$ cat config.mk
export PLATFORM = asap7
export DESIGN_NAME = tmp125_spi_tx
export DESIGN_NICKNAME = d
export VERILOG_FILES = /design/src/rtl/thermometer_pkg.sv /design/src/rtl/tmp125_spi_tx.sv
export SDC_FILE = /design/constraint.sdc
export NUM_CORES = 1
export LEC_CHECK = 0
export BUFFER_PORTS_ARGS = -buffer_cell BUFx4_ASAP7_75t_R
export CAP_MARGIN = 20
export CORE_MARGIN = 1.5
export CORE_UTILIZATION = 35
export CORNER = BC
export CTS_CLUSTER_DIAMETER = 20
export DETAILED_ROUTE_END_ITERATION = 6
export GPL_TIMING_DRIVEN = 0
export PLACE_DENSITY = 0.55
export SKIP_LAST_GASP = 1
export SYNTH_ARGS = -nofsm -noshare
export SYNTH_HDL_FRONTEND = slang
export SYNTH_SLANG_ARGS = --single-unit
$ cat constraint.sdc
# times in ps, capacitances in fF
create_clock -name i_clk -period 200 [get_ports i_clk]
set_input_delay 40 -clock i_clk [delete_from_list [all_inputs] [get_ports i_clk]]
set_output_delay 40 -clock i_clk [all_outputs]
set_load 2 [all_outputs]
$ cat src/rtl/thermometer_pkg.sv
// thermometer_pkg: shared widths, default constants and frame packing for the TMP125 model.
package thermometer_pkg;
    localparam int TEMP_W        = 10;
    localparam int FRAME_W       = 16;
    localparam int SUM_W         = 12;
    localparam int TICK_DIV_DEF  = 1000;
    localparam int TEMP_RST_DEF  = 80;
    localparam int STEP_HVAC_DEF = 4;
    localparam int STEP_AMB_DEF  = 1;
    localparam int TEMP_MIN_DEF  = 0;
    localparam int TEMP_MAX_DEF  = 200;

    typedef logic signed [TEMP_W-1:0] temp_t;

    function automatic logic [FRAME_W-1:0] pack_frame(input temp_t t);
        return {1'b0, t, 5'b0};
    endfunction
endpackage

$ cat src/rtl/tmp125_spi_tx.sv
// tmp125_spi_tx: 16-bit load/shift register with gated serial output.
// THERM_SO_TRISTATE_EN: release o_so to Z while deselected or in reset.
module tmp125_spi_tx
    import thermometer_pkg::*;
#(
    parameter logic [FRAME_W-1:0] RST_FRAME = '0
) (
    input  logic               i_clk,
    input  logic               i_rst_n,
    input  logic               i_cs_n,
    input  logic [FRAME_W-1:0] i_frame,
    output logic               o_so
);
    logic [FRAME_W-1:0] sr_q, sr_d;

    // Reloading on every deselected edge freezes the frame at the last edge before select.
    always_comb sr_d = i_cs_n ? i_frame : {sr_q[FRAME_W-2:0], 1'b0};

    always_ff @(posedge i_clk or negedge i_rst_n) begin
        if (!i_rst_n) sr_q <= RST_FRAME;
        else          sr_q <= sr_d;
    end

`ifdef THERM_SO_TRISTATE_EN
    assign o_so = (!i_rst_n || i_cs_n) ? 1'bz : sr_q[FRAME_W-1];
`else
    assign o_so = (!i_rst_n || i_cs_n) ? 1'b0 : sr_q[FRAME_W-1];
`endif
endmodule

Yosys cells after proc, flatten, opt, wreduce, memory -nomap -nowiden
Cells that the tools add are included.
{"block": "op_classes", "n_shift": 0, "reduce_logical": 2, "muxes": 2, "eq_ne": 0, "multipliers": 0, "div": 0, "addsub": 0, "bitwise": 0, "order_cmp": 0}
{"operator": "16-bit 2-to-1 mux", "n": 1}
{"operator": "1-bit logical NOT", "n": 1}
{"operator": "1-bit logical OR", "n": 1}
{"operator": "1-bit 2-to-1 mux", "n": 1}
{"block": "word_totals", "inputBits": 19, "latch_bits": 0, "output_inout_bits": 1, "register_bits": 16, "romBits": 0, "memories": 0, "wordCells": 5, "mem_bits_rw": 0}

Longest topological paths before layout
Gate-level depths: netlist of the first run.
{"block": "depth", "depth_word": 3, "depth_mapped": 5, "ltp_nobuf": 3}

Worst setup path after synthesis of the first run
Ideal clock, no wire load.
{"block": "synth_path", "path_kind": "input-to-output", "start": "input i_cs_n", "end": "output o_so", "stages": 4, "path_buffers": 2, "t_required_ps": 160.0, "arrival_ps": 99.0, "path_slack_ps": 61.0, "cell_sequence": "BUFx6f -> INVx6 -> BUFx12f -> AND3x1"}
{"block": "synth_via", "elab_chain_cells": 2}
{"element": "from (decl)", "line": "tmp125_spi_tx.sv:10", "text": "input logic i_cs_n,"}
{"element": "1-bit logical OR", "line": "tmp125_spi_tx.sv:27", "text": "assign o_so = (!i_rst_n || i_cs_n) ? 1'b0 : sr_q[FRAME_W-1];"}
{"element": "1-bit 2-to-1 mux", "line": "tmp125_spi_tx.sv:27"}
{"element": "to (decl)", "line": "tmp125_spi_tx.sv:12", "text": "output logic o_so"}
No other way between the ends.

Worst setup path in the final report of the first run
Same ends and word-level chain as after synthesis.

==> results of run 1 <==
[Yosys cell counts]
library cell	instances	area, um2
BUFx6f	1	0.146
TIEHIx1	1	0.0437
OA21x2	13	1.33
AND3x1	1	0.0875
DFFASRHQNx1	16	6.07
NOR2x1	2	0.175
AO21x1	2	0.175
NAND2x1	13	1.14
INVx1	1	0.0437
AND2x2	1	0.0875
BUFx12f	1	0.262
BUFx3	1	0.0875
INVx6	1	0.117
[routing by layer]
metal	global-route usage [%]	up-vias
M7	0	-
M4	1.82	18
M3	5.87	34
M6	0	0
M2	5.91	325
M1	-	229
M5	3.02	0
[final timing paths]
kind / startpoint / end / slack, ps / cells past startpoint
max in group asynchronous: i_rst_n / sr_q[2] / 179 / 1
min in group i_clk: i_cs_n / sr_q[0] / 21 / 2
setup / recovery: i_cs_n / o_so / 42 / 5
setup reg to reg: sr_q[10] / sr_q[11] / 118 / 2
hold reg to reg: sr_q[14] / sr_q[15] / 41 / 2
hold / removal: i_rst_n / sr_q[13] / 8 / 1
[area by class of cell]
class	instances	area [um2]
timing repair buffer	18	1.84
multi-input combinational	32	2.99
sequential	16	6.07
tap	38	1.11
clock buffer	4	0.394
tie	16	0.700
buffer	3	0.496
inverter	2	0.160
fill	154	13.1
[cell families (layout without fill, tap and decap cells)]
group	Yosys count	in the layout	share of synthesized area (%)
buffers and inverters	5	27	6.73
AO/OA/AOI/OAI	15	15	15.4
flip-flops	16	16	62.2
AND/OR/NAND/NOR	17	17	15.2
other	1	16	0.448
[power by group through the flow]
stage	sequential (W)	clock, W	combinational (W)
finish	0.000116	0.0000818	0.0000456
CTS	0.000116	0.0000832	0.0000460
floorplan	0.000118	0	0.0000287
global placement	0.000118	0	0.0000455
global route	0.000116	0.0000874	0.0000477
detailed placement	0.000119	0	0.0000458
[worst reg2reg max path, stage delays in order, from the launching register on]
cell         delay, ps
DFFASRHQNx1         44
NAND2x1             10
OA21x2              16
[through the flow]
step	cells	hold slack, ps	util [%]	area (um2)
detailed placement	125	43.1	49.7	13.4
CTS	129	8.56	51.2	13.7
global placement	125	42.2	49.7	13.4
floorplan	69	23.1	-	10.4
global route	129	6.51	51.2	13.7
finish	129	8.22	51.2	13.7
[placed cells by master (no fill, tap or decap), drive strengths merged]
| cell | synthesis | layout |
|---|---|---|
| DFFASRHQN | 16 | 16 |
| INV | 2 | 2 |
| TIEHI | 1 | 16 |
| AO21 | 2 | 2 |
| OA21 | 13 | 13 |
| NAND2 | 13 | 13 |
| AND3 | 1 | 1 |
| BUF | 3 | 25 |
| NOR2 | 2 | 2 |
| AND2 | 1 | 1 |
==> flow_summary_export.csv, run 1 <==
group,metric,value,unit
worst_setup_path,critPathBufInv,4,
placement,preCtsSetupSlack,42.8,ps
logic_synthesis,syn_inst,54,
logic_synthesis,yosysWarnings,1,
grt,grt_remaining_overflow,0,
worst_setup_path,path_max_fanout,10,
route,drc,0,
cts,cts_max_level,1,
power,p_seq_share,47.6,%
logic_synthesis,synth_seq_area_share,62.2,%
floorplan,core-area,26.9,um2
route,via_per_inst,4.70,
cts,postCtsHoldBufs,0,
sta,fin_tns_setup,0,ps
finish,layout-drive-gt1-share,44.0,%
power,clockPowerShare,33.7,%
sta,slew_violations,0,
worst_setup_path,crit_arrival,118,ps
route,wl_m3,73,um
floorplan,ios,20,
finish,final_nets,111,
floorplan,dieWidth,8.28,um
cts,clock_path_buffers,2,
route,route.m4.wl,14,um
route,routedWlPerCell,1.34,um
route,dr.pass1.iters,2,
sta,finalHoldViolations,0,
floorplan,std_cell_rows,19,
power,intPower,0.000180,W
job,maxCapViolations,0,
cts,post-cts-setup-buffers,0,
logic_synthesis,syn_avg_cell_area,0.181,um2
route,drt-m2-wl,61,um
worst_setup_path,end_kind,"output pin",
grt,grt_start_max_net_pins,18,
power,swShare,25.7,%
grt,grtUsageTotal,3.33,%
logic_synthesis,synth_cell_type_count,13,
worst_setup_path,crit_required,160,ps
finish,n_antenna_cell,0,
sta,finClkSkew,2.02,ps
sta,fin_crit,158,ps
cts,numClockSinks,16,
worst_setup_path,cp_slowest_stage_delay,18,ps
sta,rsz0062_at_grt,"no",
sta,relSlewSlack,89.7,%
sta,fmax,6.34,GHz
sta,setup_viol,0,
route,drtAntennaViolNets,0,
power,p_leak,6.31,nW
status,status,"finished clean",
cts,cts_tree,"done",
floorplan,fp.dieArea,68.5,um2
cts,cts_resized,0,
finish,area_growth,41.0,%
worst_setup_path,cp_top_family,"buffers and inverters",
cts,path_clk_slew,20,ps
worst_setup_path,path_class,"primary input to output pin",
worst_setup_path,critPathLaunchType,"primary input",
grt,grt_pass1_vias,676,
power,p_per_area,17700,nW/um2
placement,dp.final_hpwl,130,um
route,routed.top_layer,"M5",
route,drtIter0Drc,28,
worst_hold_path,hold_path_class,"primary input to asynchronous set/reset pin",
cts,cts_root_buffer,"BUFx2",
cts,clkLatencyLatePin,32,ps
route,vias,606,
placement,io_buffers,18,
power,power,0.000243,W
floorplan,initial_core_util,36.3,%
cts,numCtsBuffers,3,
sta,post-route-period-util,78.8,%
route,finalWirelength,173,um
worst_setup_path,cp_cell_sequence,"BUFx6f -> INVx6 -> BUFx12f -> AND3x1 -> BUFx4",
logic_synthesis,ys_ff_latch,16,
floorplan,die_h,8.28,um
sta,worst_pin_slew,33.0,ps
grt,grt_pass1_wl,280,um
finish,regMostFlops,"sr_q",
power,p_sw,0.0000625,W
power,comb_power_share,18.8,%
power,ir_drop,6.37,mV
finish,largest_register_ffs,16,
sta,fin_ws,42.4,ps
worst_setup_path,cp_slowest_cell,"BUFx4",
finish,largest_registers,"sr_q x16",
logic_synthesis,syn_area,9.75,um2
placement,gp_congestion,0.462,
No activity file was read; power rests on OpenSTA's default activity.
==> run 2, diff against run 1 <==
==> constraint.sdc (replaced) <==
# times in ps, capacitances in fF
create_clock -name i_clk -period 150 [get_ports i_clk]
set_input_delay 30 -clock i_clk [delete_from_list [all_inputs] [get_ports i_clk]]
set_output_delay 30 -clock i_clk [all_outputs]
set_load 2 [all_outputs]
==> run 2 against run 1 <==
  * Clock skew about the same
  * Worst hold slack gained 1.7 ps
  * Via count up 0.50%
  * Sequential share of layout area shrank 0.28 points
  * Register-to-register slack got worse by 50 ps
  * Sequential cell count unchanged
  * Sequential power rose by 33%
  * Worst setup slack lost 37 ps
  * Design area is 0.64% higher
  * Combinational power up 35%
  * Critical path depth shrank 2
  * Routed wire length stayed put
==> flow_summary_export.csv, run 2 (same netlist as run 1, synthesis figures left out) <==
group,metric,value,unit
cts,cts_root_buffer,"BUFx2",
sta,finalHoldViolations,0,
cts,cts_max_level,1,
grt,grt_remaining_overflow,0,
grt,grt_pass1_wl,281,um
route,drt-m2-wl,61,um
grt,grt_start_max_net_pins,18,
finish,fillers,155,
power,p_seq_share,47.5,%
route,drtAntennaViolNets,0,
route,drtIter0Drc,28,
floorplan,std_cell_rows,19,
finish,final_nets,112,
worst_setup_path,rrSetupSlack,68,ps
worst_setup_path,path_class,"flip-flop to output pin",
cts,clkLatencyLatePin,32,ps
power,intPower,0.000241,W
finish,regMostFlops,"sr_q",
floorplan,fp.dieArea,68.5,um2
floorplan,core-area,26.9,um2
floorplan,ios,20,
finish,largest_register_ffs,16,
sta,fmax,6.94,GHz
worst_setup_path,crit_required,120,ps
finish,mostFrequentLayoutCell,"BUFx4",
floorplan,initial_core_util,36.3,%
finish,n_antenna_cell,0,
finish,area_growth,41.9,%
sta,fin_ws,5.81,ps
placement,preCtsSetupSlack,12.8,ps
floorplan,die_h,8.28,um
sta,fin_tns_setup,0,ps
power,p_leak,6.37,nW
worst_setup_path,critPathLaunchType,"flip-flop",
route,route.m4.wl,14,um
finish,layout_common_cells,"17 x BUFx4, 16 x DFFASRHQNx1, 16 x TIEHIx1",
sta,setup_viol,0,
route,routedWlPerCell,1.33,um
sta,worst_pin_slew,33.2,ps
sta,post-route-period-util,96.1,%
worst_setup_path,path_max_fanout,1,
route,finalWirelength,173,um
route,drc,0,
power,swShare,25.7,%
route,via_per_inst,4.68,
route,routed.top_layer,"M5",
power,p_per_area,23500,nW/um2
status,status,"finished clean",
grt,grt_pass1_vias,682,
power,ir_drop,8.52,mV
route,dr.pass1.iters,2,
sta,relSlewSlack,89.6,%
cts,numCtsBuffers,3,
finish,layout-drive-gt1-share,44.6,%
route,vias,609,
finish,largest_registers,"sr_q x16",
placement,gp_congestion,0.462,
placement,io_buffers,18,
worst_setup_path,end_kind,"output pin",
floorplan,dieWidth,8.28,um
cts,path_clk_slew,21,ps
route,wl_m3,73,um
sta,rsz0062_at_grt,"no",
cts,clock_path_buffers,2,
worst_setup_path,crit_arrival,114,ps
power,p_sw,0.0000835,W
grt,grtUsageTotal,3.34,%
sta,finClkSkew,2.02,ps
cts,cts_tree,"done",
sta,fin_crit,144,ps
power,clockPowerShare,33.6,%
cts,numClockSinks,16,
worst_hold_path,hold_path_class,"primary input to asynchronous set/reset pin",
power,comb_power_share,18.9,%
placement,dp.final_hpwl,130,um
sta,slew_violations,0,
job,maxCapViolations,0,
-- run 2: cell types whose count changed in the layout (fill, tap and decap cells not counted), sizes merged --
cell  before  now
BUF       25   26
-- run 2: worst max-delay path, cell delays in order (launching register included) --
cell and delay, ps:
DFFASRHQNx1 41, INVx1 7, AND3x1 19, BUFx4f 14
-- run 2: worst paths after layout --
path                                from        to  cells after the start
min in group i_clk                i_cs_n   sr_q[0]                      2
worst max-delay path            sr_q[15]      o_so                      3
max in group asynchronous        i_rst_n   sr_q[2]                      2
worst max register to register  sr_q[10]  sr_q[11]                      2
worst min register to register  sr_q[14]  sr_q[15]                      2
worst min-delay path             i_rst_n  sr_q[13]                      2
-- run 2: metrics by stage --
stage               area [um2]  utilization (%)  std cells  power [W]  hold slack, ps
finish                    13.8             51.5        130   0.000325            9.91
global route              13.8             51.5        130   0.000335            8.33
CTS                       13.8             51.4        130   0.000327            9.78
detailed placement        13.4             49.7        125   0.000219            39.7
global placement          13.4             49.7        125   0.000219            39.6
floorplan                 10.4                -         69   0.000196            13.1
-- run 2: routing by layer --
layer,GRT usage (%),vias up
M2,5.91,326
M5,3.02,0
M1,-,231
M3,5.92,34
M7,0,-
M6,0,0
M4,1.82,18
-- run 2: power groups by stage --
stage | sequential [W] | combinational (W) | clock (W)
2_1_floorplan | 0.000158 | 0.0000383 | 0
4_1_cts | 0.000154 | 0.0000618 | 0.000111
3_3_place_gp | 0.000158 | 0.0000606 | 0
3_5_place_dp | 0.000158 | 0.0000610 | 0
6_report | 0.000154 | 0.0000615 | 0.000109
5_1_grt | 0.000155 | 0.0000642 | 0.000116
-- run 2: cell type report --
type	instances	area, um2	share of cell area (%)
Clock buffer	4	0.394	2.85
Sequential cell	16	6.07	43.8
Buffer	3	0.496	3.58
Inverter	2	0.160	1.16
Timing Repair Buffer	19	1.92	13.9
Multi-Input combinational cell	32	2.99	21.6
Tie cell	16	0.700	5.06
Tap cell	38	1.11	8.01
-- run 2: repair_timing --
action | 4_1_cts | 5_1_grt
setup endpoints to repair | 0 | 1
setup buffers | 0 | 0
endpoints found under the hold margin | 16 | 0
gates resized for setup | 0 | 1
hold buffers | 1 | 0
